$ cat src/rtl/i2c_bypass_arbiter.sv
// Two-master arbiter for a shared downstream I2C segment, with stuck-bus recovery.
// Optional master clock stretching while blocked: define I2C_BYPASS_ARB_STRETCH_EN.
`timescale 1ns/1ps
module i2c_bypass_arbiter #(
  parameter int SYNC_STAGES  = 2,
  parameter int TIMEOUT_CYC  = 65536,
  parameter int REC_HALF_CYC = 320,
  parameter int CNT_W        = 17
) (
  input  logic clk,
  input  logic reset,
  input  logic scl_m0_i,
  input  logic sda_m0_i,
  input  logic scl_m1_i,
  input  logic sda_m1_i,
  input  logic scl_s_i,
  input  logic sda_s_i,
  output logic grant_m0,
  output logic grant_m1,
  output logic blocked_m0,
  output logic blocked_m1,
  output logic rec_scl_oe,
  output logic rec_sda_oe,
  output logic rec_active,
  output logic rec_done,
  output logic stretch_m0,
  output logic stretch_m1
);

  localparam logic [CNT_W-1:0] TMO_LAST  = CNT_W'(TIMEOUT_CYC - 1);
  localparam logic [CNT_W-1:0] HALF_LAST = CNT_W'(REC_HALF_CYC - 1);
  localparam logic [CNT_W-1:0] CNT_ONE   = CNT_W'(1);

  typedef enum logic [2:0] {
    S_IDLE      = 3'd0,
    S_GRANT0    = 3'd1,
    S_GRANT1    = 3'd2,
    S_REC_PULSE = 3'd3,
    S_REC_STOP  = 3'd4
  } state_e;

  function automatic logic start_cond(input logic scl_c, input logic scl_p,
                                      input logic sda_c, input logic sda_p);
    return scl_c & scl_p & sda_p & ~sda_c;
  endfunction

  function automatic logic stop_cond(input logic scl_c, input logic scl_p,
                                     input logic sda_c, input logic sda_p);
    return scl_c & scl_p & ~sda_p & sda_c;
  endfunction

  // Bit order of the sampled line vector: {sda_s, scl_s, sda_m1, scl_m1, sda_m0, scl_m0}
  logic [SYNC_STAGES-1:0][5:0] sync_q, sync_d;
  logic [3:0]                  prev_q, prev_d;
  logic [5:0]                  cur_s;

  state_e           state_q, state_d;
  logic             rr_q, rr_d;
  logic [CNT_W-1:0] tmo_q, tmo_d;
  logic [CNT_W-1:0] half_q, half_d;
  logic             phase_q, phase_d;
  logic [3:0]       pcnt_q, pcnt_d;
  logic [1:0]       sph_q, sph_d;
  logic             blk0_q, blk0_d, blk1_q, blk1_d;
  logic             done_q, done_d;
  logic             grant0_q, grant0_d, grant1_q, grant1_d;
  logic             scl_oe_q, scl_oe_d, sda_oe_q, sda_oe_d;
  logic             active_q, active_d;
  logic             str0_q, str0_d, str1_q, str1_d;

  logic start0_s, start1_s, stop0_s, stop1_s, edge0_s, edge1_s, stuck_s, go_rec_s;

  assign cur_s    = sync_q[SYNC_STAGES-1];
  assign start0_s = start_cond(cur_s[0], prev_q[0], cur_s[1], prev_q[1]);
  assign start1_s = start_cond(cur_s[2], prev_q[2], cur_s[3], prev_q[3]);
  assign stop0_s  = stop_cond(cur_s[0], prev_q[0], cur_s[1], prev_q[1]);
  assign stop1_s  = stop_cond(cur_s[2], prev_q[2], cur_s[3], prev_q[3]);
  assign edge0_s  = cur_s[0] ^ prev_q[0];
  assign edge1_s  = cur_s[2] ^ prev_q[2];
  assign stuck_s  = cur_s[4] & ~cur_s[5];

  // Synchronizer chain and previous-sample stage for edge detection
  always_comb begin
    sync_d[0] = {sda_s_i, scl_s_i, sda_m1_i, scl_m1_i, sda_m0_i, scl_m0_i};
    for (int i = 1; i < SYNC_STAGES; i++) begin
      sync_d[i] = sync_q[i-1];
    end
    prev_d = cur_s[3:0];
  end

  // Synchronizer registers, preset high so reset looks like an idle bus
  always_ff @(posedge clk or posedge reset) begin
    if (reset) begin
      sync_q <= '1;
      prev_q <= 4'hF;
    end else begin
      sync_q <= sync_d;
      prev_q <= prev_d;
    end
  end

  // Arbitration / recovery next-state logic
  always_comb begin
    state_d  = state_q;
    rr_d     = rr_q;
    tmo_d    = tmo_q;
    half_d   = half_q;
    phase_d  = phase_q;
    pcnt_d   = pcnt_q;
    sph_d    = sph_q;
    blk0_d   = blk0_q;
    blk1_d   = blk1_q;
    done_d   = 1'b0;
    go_rec_s = 1'b0;
    case (state_q)
      S_IDLE: begin
        if (start0_s && start1_s) begin
          state_d = rr_q ? S_GRANT1 : S_GRANT0;
          rr_d    = ~rr_q;
          tmo_d   = '0;
        end else if (start0_s) begin
          state_d = S_GRANT0;
          tmo_d   = '0;
        end else if (start1_s) begin
          state_d = S_GRANT1;
          tmo_d   = '0;
        end else if (stuck_s) begin
          if (tmo_q == TMO_LAST) go_rec_s = 1'b1;
          else                   tmo_d = tmo_q + CNT_ONE;
        end else begin
          tmo_d = '0;
        end
      end
      S_GRANT0: begin
        if (stop0_s) begin
          state_d = S_IDLE;
          tmo_d   = '0;
        end else if (edge0_s)         tmo_d = '0;
        else if (tmo_q == TMO_LAST)   go_rec_s = 1'b1;
        else                          tmo_d = tmo_q + CNT_ONE;
        blk1_d = blk1_q | start1_s;
      end
      S_GRANT1: begin
        if (stop1_s) begin
          state_d = S_IDLE;
          tmo_d   = '0;
        end else if (edge1_s)         tmo_d = '0;
        else if (tmo_q == TMO_LAST)   go_rec_s = 1'b1;
        else                          tmo_d = tmo_q + CNT_ONE;
        blk0_d = blk0_q | start0_s;
      end
      S_REC_PULSE: begin
        if (half_q != HALF_LAST) begin
          half_d = half_q + CNT_ONE;
        end else begin
          half_d = '0;
          if (!phase_q) begin
            phase_d = 1'b1;
          end else begin
            // End of a high phase: one pulse completed, decide whether to stop
            pcnt_d = (pcnt_q == 4'd9) ? 4'd9 : pcnt_q + 4'd1;
            if (cur_s[5] || (pcnt_q >= 4'd8)) begin
              state_d = S_REC_STOP;
              sph_d   = 2'd0;
            end else begin
              phase_d = 1'b0;
            end
          end
        end
      end
      S_REC_STOP: begin
        if (half_q != HALF_LAST) begin
          half_d = half_q + CNT_ONE;
        end else begin
          half_d = '0;
          if (sph_q == 2'd2) begin
            state_d = S_IDLE;
            done_d  = 1'b1;
            tmo_d   = '0;
          end else begin
            sph_d = sph_q + 2'd1;
          end
        end
      end
      default: state_d = S_IDLE;
    endcase

    if (go_rec_s) begin
      state_d = S_REC_PULSE;
      tmo_d   = '0;
      half_d  = '0;
      phase_d = 1'b0;
      pcnt_d  = 4'd0;
    end else begin
      state_d = state_d;
    end

    blk0_d = blk0_d & ~(stop0_s | (state_d == S_GRANT0));
    blk1_d = blk1_d & ~(stop1_s | (state_d == S_GRANT1));
  end

  // Output decode from next-state values so outputs are registered without extra lag
  always_comb begin
    grant0_d = (state_d == S_GRANT0);
    grant1_d = (state_d == S_GRANT1);
    active_d = (state_d == S_REC_PULSE) || (state_d == S_REC_STOP);
    scl_oe_d = ((state_d == S_REC_PULSE) && !phase_d) ||
               ((state_d == S_REC_STOP) && (sph_d == 2'd0));
    sda_oe_d = (state_d == S_REC_STOP) && (sph_d != 2'd2);
`ifdef I2C_BYPASS_ARB_STRETCH_EN
    str0_d = blk0_d & ~cur_s[0];
    str1_d = blk1_d & ~cur_s[2];
`else
    str0_d = 1'b0;
    str1_d = 1'b0;
`endif
  end

  // State, counters and registered outputs
  always_ff @(posedge clk or posedge reset) begin
    if (reset) begin
      state_q  <= S_IDLE;
      rr_q     <= 1'b0;
      tmo_q    <= '0;
      half_q   <= '0;
      phase_q  <= 1'b0;
      pcnt_q   <= 4'd0;
      sph_q    <= 2'd0;
      blk0_q   <= 1'b0;
      blk1_q   <= 1'b0;
      done_q   <= 1'b0;
      grant0_q <= 1'b0;
      grant1_q <= 1'b0;
      scl_oe_q <= 1'b0;
      sda_oe_q <= 1'b0;
      active_q <= 1'b0;
      str0_q   <= 1'b0;
      str1_q   <= 1'b0;
    end else begin
      state_q  <= state_d;
      rr_q     <= rr_d;
      tmo_q    <= tmo_d;
      half_q   <= half_d;
      phase_q  <= phase_d;
      pcnt_q   <= pcnt_d;
      sph_q    <= sph_d;
      blk0_q   <= blk0_d;
      blk1_q   <= blk1_d;
      done_q   <= done_d;
      grant0_q <= grant0_d;
      grant1_q <= grant1_d;
      scl_oe_q <= scl_oe_d;
      sda_oe_q <= sda_oe_d;
      active_q <= active_d;
      str0_q   <= str0_d;
      str1_q   <= str1_d;
    end
  end

  assign grant_m0   = grant0_q;
  assign grant_m1   = grant1_q;
  assign blocked_m0 = blk0_q;
  assign blocked_m1 = blk1_q;
  assign rec_scl_oe = scl_oe_q;
  assign rec_sda_oe = sda_oe_q;
  assign rec_active = active_q;
  assign rec_done   = done_q;
  assign stretch_m0 = str0_q;
  assign stretch_m1 = str1_q;

endmodule

$ cat config.mk
export PLATFORM = ihp-sg13g2
export DESIGN_NAME = i2c_bypass_arbiter
export DESIGN_NICKNAME = d
export VERILOG_FILES = /design/src/rtl/i2c_bypass_arbiter.sv
export SDC_FILE = /design/constraint.sdc
export NUM_CORES = 1
export LEC_CHECK = 0
export BUFFER_PORTS_ARGS = -buffer_cell sg13g2_buf_1
export CORE_ASPECT_RATIO = 1.4
export CORE_MARGIN = 20
export CORE_UTILIZATION = 40
export CTS_BUF_LIST = sg13g2_buf_2
export DETAILED_ROUTE_END_ITERATION = 16
export HOLD_SLACK_MARGIN = 0.12
export SYNTH_ARGS = -nofsm -noshare
export SYNTH_HDL_FRONTEND = slang
export SYNTH_SLANG_ARGS = --single-unit
$ cat constraint.sdc
create_clock -name clk -period 1.8 [get_ports clk]
set_input_delay 0.18 -clock clk [delete_from_list [all_inputs] [get_ports clk]]
set_output_delay 0.18 -clock clk [all_outputs]
set_load 0.1 [all_outputs]
Word-level counts from Yosys, hierarchy flattened

Cells that the tools add are included.

Register bits: 69
Bits of input ports: 8
Output and inout bits: 10
Word-level logic and storage cells: 144

Add/sub/neg operators: 4
Order comparisons: 1
Equality and inequality tests: 16
Mux-type cells: 60
Bitwise gates (word level): 27
Reductions and logical operators: 18

Operators by type and width:

| operator              | count |
|---|---|
| $mux 17               | 15 |
| $pmux 17 s4           | 1 |
| $add 17x1->17 const B | 2 |
| $mux 3                | 11 |
| $mux 4                | 5 |
| $mux 1                | 19 |
| $eq 17x16->1 const B  | 1 |
| $ne 17x9->1 const B   | 1 |
| $pmux 3 s5            | 1 |
| $and 1x1->1           | 13 |
| $eq 3x2->1 const B    | 4 |
| $mux 2                | 6 |
| $not 1->1             | 8 |
| $eq 3x1->1 const B    | 2 |
| $eq 3x3->1 const B    | 2 |
| $ne 3x3->1 const B    | 2 |
| $reduce_and 3->1      | 2 |
| $reduce_bool 2->1     | 3 |
| $reduce_bool 5->1     | 1 |
| $add 4x1->4 const B   | 1 |
| $eq 4x4->1 const B    | 1 |
| $ge 4x4->1 const B    | 1 |
| $logic_and 1x1->1     | 4 |
| $ne 2x2->1 const B    | 2 |
| other kinds (12)      | 18 |

Longest topological paths before layout

Gate-level depths: netlist of the first run.

Depth in word-level cells: 12
Depth in mapped cells: 9
Gate-level depth less buffers: 6

Least setup slack after synthesis of the first run

OpenSTA, ideal clock, no wires.

Path type: register to register
From: reg half_q[3]
To: reg blk1_q, in the netlist blocked_m1
Library setup time: 0.130 ns
Data arrival time: 1.189 ns
Required time: 1.670 ns
Setup slack: 0.481 ns
Cell stages (with the launch flop): 8
Buffers on the path: 1
Period minus slack after synthesis: 1.319 ns
Path through: dfrbpq_1 > nand4_1 > nor4_2 > and4_1 > buf_8 > nand3_1 > a221oi_1 > nor3_1

Word-level cells in the longest chain between the ends: 8

RTL lines:

| what                             | RTL line | RTL |
|---|---|---|
| from (decl)                      | 60       | `logic [CNT_W-1:0] half_q, half_d;` |
| from (signal assigned)           | 243      | `half_q <= half_d;` |
| $ne 17x9->1 (*)                  | 153, 172 |  |
| $mux 3, on equally long branches | 172, 153 |  |
| $pmux 3 s5 (*)                   | 115      | `case (state_q)` |
| $mux 3 (*)                       | 188      | `if (go_rec_s) begin` |
| $eq 3x2->1 (*)                   | -        |  |
| named net grant1_d               | 66       | `logic grant0_q, grant0_d, grant1_q, grant1_d;` |
| $or 1x1->1 (*)                   | 199      | `blk1_d = blk1_d & ~(stop1_s \| (state_d == S_GRANT1));` |
| $not 1->1 (*)                    | 199      |  |
| $and 1x1->1 (*)                  | 199      |  |
| named net blk1_d                 | 64       | `logic blk0_q, blk0_d, blk1_q, blk1_d;` |
| to (signal assigned)             | 248      | `blk1_q <= blk1_d;` |
| to (decl)                        | 64       |  |

Mark *: on every way through the listed nets, which the timed path passes. The rest lies on a longest branch.
A chain may end at the register's enable or synchronous reset.

Worst setup path in the final report of the first run

From: reg half_q[3]
To: reg tmo_q[6]

Word-level cells in the longest chain between the ends: 3

RTL lines:

| what                              | RTL line | RTL |
|---|---|---|
| $ne 17x9->1                       | 172      | `if (half_q != HALF_LAST) begin` |
| $ne 3x3->1 (no source line)       | -        |  |
| $reduce_and 3->1 (no source line) | -        |  |
| to (signal assigned)              | 242      | `tmo_q <= tmo_d;` |
| to (decl)                         | 59       | `logic [CNT_W-1:0] tmo_q, tmo_d;` |

No other way between the ends.

==> results of run 1 <==
-- flip-flops by register name, indices dropped and copies added (netlist names), 2 cells and up --
register / flops
cur_s: 6
half_q: 17
pcnt_q: 4
prev_q: 4
sph_q: 2
state_q: 3
sync_d: 6
tmo_q: 17
-- stage by stage --
step	cell area [sq um]	power (mW)
after CTS	6630	3.37
final	6630	3.35
after global placement	6320	2.82
after detailed placement	6320	2.83
after global routing	6630	3.49
after floorplan	6160	2.71
-- final timing paths --
path | slack, ns | depth (start not counted) | endpoint | start
setup / recovery | 0.25 | 7 | tmo_q[6] | half_q[3]
hold / removal | 0.18 | 2 | tmo_q[1] | reset
setup reg to reg | 0.25 | 7 | tmo_q[6] | half_q[3]
hold reg to reg | 0.20 | 0 | cur_s[1] | sync_d[7]
max in group asynchronous | 1.14 | 4 | half_q[10] | reset
min in group clk | 0.20 | 0 | cur_s[1] | sync_d[7]
-- routing by layer --
layer / up-vias / wire length, microns / global-route usage
Metal5: - / 0 / 0
Metal2: 1158 / 5660 / 0.142
Metal4: 0 / 173 / 0.000708
Metal1: 1425 / - / -
Metal3: 45 / 3570 / 0.0686
-- logic make-up after synthesis --
family	after synthesis
simple gates	179
flops	69
compound gates	54
buf+inv	41
xor+xnor	20
mux	2
other cells	1
-- Yosys cell counts --
| library cell | n | area [sq um] |
|---|---|---|
| mux2_1 | 2 | 36.3 |
| nand3b_1 | 2 | 25.4 |
| dfrbpq_1 | 69 | 3380 |
| nor2b_1 | 12 | 109 |
| a221oi_1 | 4 | 58.1 |
| xor2_1 | 11 | 160 |
| a22oi_1 | 7 | 75.9 |
| buf_1 | 12 | 87.1 |
| nand4_1 | 16 | 174 |
| buf_2 | 3 | 27.2 |
| xnor2_1 | 9 | 131 |
| a21oi_1 | 30 | 272 |
| and4_1 | 5 | 72.6 |
| or3_1 | 1 | 12.7 |
| nand3_1 | 39 | 354 |
| a21o_1 | 4 | 50.8 |
| or4_1 | 2 | 29.0 |
| nor3_1 | 9 | 81.6 |
| or2_1 | 7 | 63.5 |
| inv_1 | 25 | 136 |
| buf_8 | 1 | 23.6 |
| nor4_2 | 1 | 21.8 |
| o21ai_1 | 9 | 81.6 |
| and2_1 | 7 | 63.5 |
| tielo | 1 | 7.26 |
| nand2b_1 | 8 | 72.6 |
| nor2_1 | 34 | 247 |
| and3_1 | 3 | 38.1 |
| nor4_1 | 7 | 76.2 |
| nand2_1 | 26 | 189 |
-- area by class of cell --
type	instances	area [sq um]	share of cell area
tie cells	2	14.5	0.00219
inverters	25	136	0.0205
flip-flops and latches	69	3380	0.510
repair buffers	46	394	0.0594
clock inverters	11	59.9	0.00903
clock buffers	17	154	0.0232
multi-input cells	255	2490	0.376
-- placed cells by master, fill, tap and decap left out, drive strengths merged --
cell / count
a21o: 4
a21oi: 30
a221oi: 4
a22oi: 7
and2: 7
and3: 3
and4: 5
buf: 57
dfrbpq: 69
dlygate4sd3: 6
inv: 36
mux2: 2
nand2: 26
nand2b: 8
nand3: 39
nand3b: 2
nand4: 16
nor2: 34
nor2b: 12
nor3: 9
nor4: 8
o21ai: 9
or2: 7
or3: 1
or4: 2
tielo: 2
xnor2: 9
xor2: 11
-- worst max-delay path, stage by stage (launching register included) --
cell,delay (ns)
dfrbpq_1,0.23
nand4_1,0.17
nor4_2,0.24
nand3_1,0.22
nand2_1,0.19
buf_1,0.17
nand4_1,0.13
a22oi_1,0.09
-- where the power goes --
group          switching [mW]  internal [mW]  total, mW
sequential             0.0579           2.22       2.28
clock                   0.349          0.202      0.552
combinational           0.362          0.154      0.516
-- repair_timing --
action | CTS | global route
endpoints found under the hold margin | 6 | 0
setup endpoints to repair | 0 | 0
hold buffers | 6 | 0
==> flow_metrics.env, run 1 <==
export IMPL_status="finished, violations left"
export IMPL_violations="max-fanout violations"
export IMPL_die_w_microns=145
export IMPL_finalSetupTns_ns=0
export IMPL_yosys_warnings=1
export IMPL_synthXorXnorAreaFrac=0.0472
export IMPL_grt_pass1_wl_microns=15300
export IMPL_globalplace_congestion=0.495
export IMPL_hold_violations=0
export IMPL_powerDensity_mw_per_mm2=505
export IMPL_ir_worst_vdd_mv=4.57
export IMPL_h_tree_depth=4
export IMPL_ctsResizeCount=0
export IMPL_synthesis_area_sq_mm=0.00616
export IMPL_cp_arrival_ns=1.76
export IMPL_pre_cts_slack_ns=0.257
export IMPL_path_max_fanout=7
export IMPL_synth_area_per_cell_sq_um=16.8
export IMPL_synth_compound_area_share=0.0875
export IMPL_drt_iter0_drc=134
export IMPL_whs_ns=0.181
export IMPL_initial_core_util=0.410
export IMPL_insertion_delay_ns=0.33
export IMPL_dp_hpwl_microns=7010
export IMPL_fmax_ghz=0.644
export IMPL_worst_pin_slew_ns=0.429
export IMPL_yosysSeqAreaShare=0.549
export IMPL_area_growth_synth_to_final_pct=7.75
export IMPL_gr_total_overflow=0
export IMPL_p_leak_nw=551
export IMPL_cts_tree="done"
export IMPL_critPathRequiredTime_ns=2.00
export IMPL_report_final_slew_viol_count=0
export IMPL_die_area_sq_mm=0.0271
export IMPL_drv_cap=0
export IMPL_dr_pass1_iters=4
export IMPL_clkSlewWorstSetupHoldPaths_ns=0.06
export IMPL_grt_max_degree=17
export IMPL_diodes=0
export IMPL_core_area_sq_mm=0.0150
export IMPL_clock_root_buffer="buf_2"
export IMPL_n_tap_cell=0
export IMPL_period_minus_slack_ns=1.55
export IMPL_cts_setup_buffers=0
export IMPL_min_path_type="in2async"
export IMPL_antenna_found_initial=0
export IMPL_max_slew_margin_rel=0.829
export IMPL_rsz0062_at_grt="false"
export IMPL_post_route_period_util=0.862
export IMPL_ios=18
export IMPL_ant_nets=0
export IMPL_cts_max_path_buffers=2
export IMPL_die_y_microns=187
export IMPL_drive_gt1_frac=0.0494
export IMPL_setup_ws_ns=0.248
export IMPL_dp_cells=391
export IMPL_io_buffers=15
export IMPL_finalSetupViolations=0
export IMPL_cp_end_kind="flip-flop"
export IMPL_finalNonFillerCells=425
export IMPL_synthMuxAreaShare=0.00589
export IMPL_cts_made_buffers=17
export IMPL_crit_type="reg2reg"
export IMPL_grt_pass1_vias=2530
export IMPL_grt_usage=0.0503
export IMPL_via_per_inst=6.18
export IMPL_utilization=0.441
export IMPL_drcViolationCount=0
export IMPL_num_fill_cells=897
export IMPL_num_rows=38
export IMPL_synth_comb_area_leader="simple AND/OR/NAND/NOR gates"
export IMPL_synth_cells=366
export IMPL_yosysUniqueCellTypes=30
export IMPL_ys_ff_latch=69
export IMPL_synth_simple_area_share=0.265
export IMPL_wl_per_cell_microns=22.1
export IMPL_drv_fanout=1
export IMPL_finalNetCount=424
export IMPL_skew_ns=0.0107
export IMPL_clock_sinks=69
export IMPL_vias=2628
export IMPL_startpoint_type="flip-flop"
export IMPL_wl_microns=9400
Power figures use the tool's default switching activity.
==> run 2, diff against run 1 <==
--- a/config.mk
+++ b/config.mk
@@ -10,6 +10,7 @@
 export CORE_MARGIN = 20
 export CORE_UTILIZATION = 40
 export CTS_BUF_LIST = sg13g2_buf_2
+export CTS_CLUSTER_DIAMETER = 120
 export DETAILED_ROUTE_END_ITERATION = 16
 export HOLD_SLACK_MARGIN = 0.12
 export SYNTH_ARGS = -nofsm -noshare
==> constraint.sdc (replaced) <==
create_clock -name clk -period 1.4 [get_ports clk]
set_input_delay 0.14 -clock clk [delete_from_list [all_inputs] [get_ports clk]]
set_output_delay 0.14 -clock clk [all_outputs]
set_load 0.1 [all_outputs]
==> run 2 against run 1 <==
The flow still finishes with violations (max-fanout violations); global-route usage grew 0.28 points; combinational power rose by 50%; power grew 32%; worst hold slack better by 0.017 ns; wire length increased by 8.1%; die area is the same; cell count is 8.5% higher; register-to-register slack got worse by 0.24 ns; sequential cell count is the same; utilization increased by 2.7 points; critical endpoint is now rec_sda_oe; largest cell class unchanged; highest routed layer unchanged.
==> flow_metrics.env, run 2 (synthesis results as in run 1) <==
export IMPL_core_area_sq_mm=0.0150
export IMPL_via_per_inst=5.99
export IMPL_swShare=0.234
export IMPL_hold_violations=0
export IMPL_dp_hpwl_microns=7510
export IMPL_vias=2763
export IMPL_cp_end_kind="flip-flop"
export IMPL_utilization=0.469
export IMPL_critPathSlowestCell="nor4_2"
export IMPL_drive_gt1_frac=0.117
export IMPL_crit_buf_inv=1
export IMPL_layout_common_cells="67 x dfrbpq_1, 58 x buf_1, 39 x nand3_1"
export IMPL_dp_cells=419
export IMPL_period_minus_slack_ns=1.40
export IMPL_area_growth_synth_to_final_pct=14.4
export IMPL_die_y_microns=187
export IMPL_p_int_mw=3.38
export IMPL_path_cells="nand4_1 > nor4_2 > buf_2 > nand2_1 > nor4_1 > a21oi_1 > a21oi_1"
export IMPL_critPathMaxStageDelay_ns=0.21
export IMPL_grt_max_degree=17
export IMPL_io_buffers=15
export IMPL_max_slew_margin_rel=0.829
export IMPL_startpoint_type="flip-flop"
export IMPL_dr_pass1_iters=4
export IMPL_status="finished, violations left"
export IMPL_finalNonFillerCells=461
export IMPL_initial_core_util=0.410
export IMPL_drt_iter0_drc=186
export IMPL_fmax_ghz=0.716
export IMPL_reg_top3="half_q (17), tmo_q (17)"
export IMPL_post_route_period_util=0.997
export IMPL_gr_total_overflow=0
export IMPL_cp_top_family="simple AND/OR/NAND/NOR gates"
export IMPL_finalNetCount=460
export IMPL_clkSlewWorstSetupHoldPaths_ns=0.06
export IMPL_wl_microns=10200
export IMPL_rsz0062_at_grt="true"
export IMPL_grt_pass1_wl_microns=16100
export IMPL_num_rows=38
export IMPL_drv_cap=0
export IMPL_globalplace_congestion=0.496
export IMPL_cts_tree="done"
export IMPL_cts_made_buffers=17
export IMPL_drv_fanout=1
export IMPL_clock_sinks=69
export IMPL_p_seq_frac=0.665
export IMPL_skew_ns=0.0130
export IMPL_diodes=0
export IMPL_antenna_found_initial=0
export IMPL_pwr_share_comb=0.176
export IMPL_wl_per_cell_microns=22.0
export IMPL_ant_nets=0
export IMPL_power_frac_clock=0.160
export IMPL_p_sw_mw=1.03
export IMPL_insertion_delay_ns=0.32
export IMPL_die_area_sq_mm=0.0271
export IMPL_clock_root_buffer="buf_2"
export IMPL_violations="max-fanout violations"
export IMPL_path_max_fanout=7
export IMPL_report_final_slew_viol_count=0
export IMPL_grt_pass1_vias=2613
export IMPL_min_path_type="reg2reg"
export IMPL_p_leak_nw=523
export IMPL_finalSetupViolations=0
export IMPL_h_tree_depth=4
export IMPL_crit_type="reg2reg"
export IMPL_grt_usage=0.0530
export IMPL_cp_arrival_ns=1.59
export IMPL_powerDensity_mw_per_mm2=626
export IMPL_final_common_cell="dfrbpq_1"
export IMPL_ir_worst_vdd_mv=14.4
export IMPL_worst_path_most_repeated_cell="a21oi_1"
export IMPL_worst_pin_slew_ns=0.428
export IMPL_drcViolationCount=0
export IMPL_n_tap_cell=0
export IMPL_ios=18
export IMPL_cts_max_path_buffers=2
export IMPL_die_w_microns=145
export IMPL_critPathRequiredTime_ns=1.59
run 2: final cells by class:
class	instances	area, sq um
Fill cell	901	7990
Multi-Input combinational cell	255	2570
Inverter	25	138
Tie cell	2	14.5
Sequential cell	69	3380
Clock inverter	11	59.9
Clock buffer	17	154
Timing Repair Buffer	82	724
run 2: worst register-to-register path, delay by kind of cell (launching register included):
kind	cells	stage delay, ns
compound gates	2	0.18
simple gates	4	0.76
flops	1	0.19
buf+inv	1	0.14
run 2: stage by stage:
stage,TNS [ns],hold WS [ns],cell area [sq um],power [mW],setup WS [ns]
2_1_floorplan,0,0.184,6170,3.48,0.0809
3_5_place_dp,-0.0511,0.184,6550,3.68,-0.0207
6_report,0,0.197,7050,4.41,0.00387
5_1_grt,-0.899,0.199,7050,4.59,-0.0618
3_3_place_gp,0,0.184,6550,3.66,0.0272
4_1_cts,0,0.197,6890,4.38,0.00554
run 2: final timing paths:
kind                            startpoint    endpoint  slack [ns]  cells past startpoint
max in group asynchronous            reset  half_q[13]        0.47                      5
worst min-delay path            sync_d[11]    cur_s[5]        0.20                      0
worst max register to register   half_q[5]  rec_sda_oe       0.004                      7
worst max-delay path             half_q[5]  rec_sda_oe       0.004                      7
worst min register to register  sync_d[11]    cur_s[5]        0.20                      0
min in group asynchronous            reset   sync_d[6]        0.46                      3
run 2: layer usage:
layer | vias up | wire length (microns) | global-route usage
Metal5 | - | 0 | 0
Metal4 | 0 | 233 | 0
Metal3 | 51 | 3680 | 0.0670
Metal2 | 1212 | 6250 | 0.158
Metal1 | 1500 | - | -
run 2: power groups by stage:
stage	registers, mW	logic, mW	clock network (mW)
2_1_floorplan	3.12	0.367	0
3_3_place_gp	2.97	0.694	0
3_5_place_dp	2.97	0.707	0
4_1_cts	2.93	0.724	0.728
5_1_grt	2.94	0.847	0.805
6_report	2.93	0.776	0.704
run 2: repair_timing:
item	CTS	global route
setup buffers	0	7
endpoints found under the setup margin	12	50
hold endpoints to repair	9	0
hold buffers	7	0
cloned	0	0
resized for setup	1	25
pin swaps	1	15
==> run 3, diff against run 2 <==
--- a/config.mk
+++ b/config.mk
@@ -5,8 +5,8 @@
 export SDC_FILE = /design/constraint.sdc
 export NUM_CORES = 1
 export LEC_CHECK = 0
+export ABC_AREA = 1
 export BUFFER_PORTS_ARGS = -buffer_cell sg13g2_buf_1
-export CORE_ASPECT_RATIO = 1.4
 export CORE_MARGIN = 20
 export CORE_UTILIZATION = 40
 export CTS_BUF_LIST = sg13g2_buf_2
==> run 3 against run 2 <==
Largest cell class unchanged; synthesized area decreased by 2.5%; fmax shrank 9.9%; the flow finishes with violations (max-fanout violations, negative setup slack); clock power increased by 11%; cell count grew 16%; sequential cell count is the same; sequential power hardly changed.
==> flow_metrics.env, run 3 <==
export IMPL_yosys_warnings=1
export IMPL_wl_metal3_microns=4060
export IMPL_wl_microns=9920
export IMPL_hold_violations=0
export IMPL_drcViolationCount=0
export IMPL_final_common_cell="buf_1"
export IMPL_clock_sinks=69
export IMPL_yosysSeqAreaShare=0.563
export IMPL_gr_total_overflow=0
export IMPL_whs_ns=0.194
export IMPL_post_route_period_util=1.11
export IMPL_cts_made_buffers=17
export IMPL_ys_flop_type="dfrbpq_1"
export IMPL_initial_core_util=0.420
export IMPL_cts_tree="done"
export IMPL_layout_common_cells="97 x buf_1, 63 x dfrbpq_1, 59 x inv_1"
export IMPL_drv_cap=0
export IMPL_grt_max_degree=17
export IMPL_area_growth_synth_to_final_pct=25.0
export IMPL_io_buffers=15
export IMPL_fmax_ghz=0.645
export IMPL_finalNetCount=531
export IMPL_utilization=0.525
export IMPL_powerDensity_mw_per_mm2=644
export IMPL_synth_top_area_share=0.563
export IMPL_status="finished, violations left"
export IMPL_ios=18
export IMPL_synth_area_per_cell_sq_um=15.7
export IMPL_period_minus_slack_ns=1.55
export IMPL_synth_compound_area_share=0.0668
export IMPL_clock_root_buffer="buf_2"
export IMPL_crit_type="reg2reg"
export IMPL_grt_usage=0.0541
export IMPL_globalplace_congestion=0.494
export IMPL_yosysMostFrequentCell="nand2_1"
export IMPL_synth_cells=383
export IMPL_cp_arrival_ns=1.76
export IMPL_multi_input_area_sq_mm=0.00235
export IMPL_drv_fanout=1
export IMPL_dr_pass1_iters=4
export IMPL_report_final_slew_viol_count=0
export IMPL_ant_nets=0
export IMPL_cp_end_kind="flip-flop"
export IMPL_synthXorXnorAreaFrac=0.0435
export IMPL_skew_ns=0.0169
export IMPL_p_leak_nw=459
export IMPL_ir_worst_vdd_mv=10.4
export IMPL_worst_pin_slew_ns=0.427
export IMPL_insertion_delay_ns=0.33
export IMPL_die_y_microns=162
export IMPL_setup_ws_ns=-0.150
export IMPL_num_rows=31
export IMPL_diodes=0
export IMPL_dp_hpwl_microns=7280
export IMPL_vias=2911
export IMPL_via_per_inst=5.43
export IMPL_drive_gt1_frac=0.192
export IMPL_violations="max-fanout violations, negative setup slack"
export IMPL_ys_ff_latch=69
export IMPL_drt_iter0_drc=115
export IMPL_antenna_found_initial=0
export IMPL_grt_pass1_wl_microns=16400
export IMPL_wl_metal2_microns=5380
export IMPL_grt_pass1_vias=2876
export IMPL_synth_top_area_cell="dfrbpq_1"
export IMPL_die_w_microns=162
export IMPL_die_area_sq_mm=0.0264
export IMPL_critPathRequiredTime_ns=1.61
export IMPL_synthesis_area_sq_mm=0.00600
export IMPL_h_tree_depth=4
export IMPL_max_slew_margin_rel=0.830
export IMPL_cts_max_path_buffers=2
export IMPL_reg_top3="half_q (17), tmo_q (17)"
export IMPL_num_fill_cells=825
export IMPL_synth_comb_area_leader="simple AND/OR/NAND/NOR gates"
export IMPL_wl_per_cell_microns=18.5
export IMPL_n_tap_cell=0
export IMPL_synthTopCellsByArea="dfrbpq_1 56%, nand2_1 9.0%, nor2_1 5.3%"
export IMPL_yosysUniqueCellTypes=28
export IMPL_synthMuxAreaShare=0
export IMPL_synth_commonest_cells="74 x nand2_1, 69 x dfrbpq_1, 55 x inv_1"
export IMPL_clkSlewWorstSetupHoldPaths_ns=0.07
export IMPL_startpoint_type="flip-flop"
export IMPL_rsz0062_at_grt="true"
export IMPL_min_path_type="reg2reg"
export IMPL_finalSetupViolations=46
export IMPL_synth_simple_area_share=0.256
export IMPL_path_max_fanout=6
export IMPL_core_area_sq_mm=0.0143
export IMPL_wl_metal4_microns=484
export IMPL_seqCellArea_sq_mm=0.00339
run 3: changes by cell type after synthesis, sizes merged, moves of 11 or more:
cell | before | now
nand2 | 26 | 76
inv | 25 | 56
nand3 | 39 | 11
nor3 | 9 | 25
o21ai | 9 | 22
a21oi | 30 | 19
run 3: layout make-up:
cell class,count,share of cell area
tie cells,2,0.00193
flip-flops and latches,69,0.452
clock inverters,11,0.00798
repair buffers,129,0.157
clock buffers,21,0.0254
inverters,56,0.0430
multi-input cells,248,0.313
run 3: path summary, 6_finish.rpt:
path / startpoint / slack (ns) / cells after the start / end
max in group asynchronous: reset / 0.51 / 5 / half_q[10]
worst min-delay path: sync_d[11] / 0.19 / 0 / cur_s[5]
worst max-delay path: tmo_q[1] / -0.15 / 11 / tmo_q[12]
worst max register to register: tmo_q[1] / -0.15 / 11 / tmo_q[12]
min in group asynchronous: reset / 0.42 / 3 / grant_m1
worst min register to register: sync_d[11] / 0.19 / 0 / cur_s[5]
run 3: critical path: stages (launching register included):
cell and delay, ns:
dfrbpq_2 0.21, nand2_2 0.06, nor3_2 0.08, nand4_1 0.14
nor3_2 0.11, nand4_1 0.17, nor3_2 0.16, nand4_1 0.14
buf_1 0.10, nand2_2 0.08, buf_2 0.11, o21ai_1 0.07
run 3: cells by family (layout without fill, tap and decap cells):
group | after synthesis | in the layout
DFF | 69 | 69
and+or+nand+nor | 187 | 187
xor gates and xnor gates | 18 | 18
AOI/OAI and AO/OA | 43 | 43
other | 1 | 2
buffers and inverters | 65 | 217
run 3: metal layers:
metal   share of wire  GRT usage
Metal2           0.54      0.143
Metal5              0          0
Metal4          0.049   0.000869
Metal3           0.41     0.0798
run 3: metrics by stage:
stage | setup slack (ns) | cell area [sq um] | setup TNS [ns] | power (mW) | instances
finish | -0.150 | 7500 | -5.15 | 4.83 | 536
global route | -0.319 | 7500 | -12.88 | 5.06 | 536
CTS | -0.153 | 7280 | -5.06 | 4.82 | 525
detailed placement | -0.169 | 6840 | -5.19 | 4.00 | 481
global placement | -0.104 | 6840 | -3.01 | 3.98 | 481
floorplan | -0.261 | 6050 | -8.75 | 3.62 | 384
run 3: timing repair:
action / 4_1_cts / 5_1_grt
hold buffers: 7 / 0
pin swaps: 12 / 17
hold endpoints to repair: 7 / 0
setup endpoints to repair: 49 / 51
setup buffers: 5 / 11
resized for setup: 16 / 34
run 3: report_power, final:
part	internal (mW)	total (mW)	switching (mW)
clock	0.313	0.782	0.468
combinational	0.417	1.09	0.678
sequential	2.89	2.95	0.0628
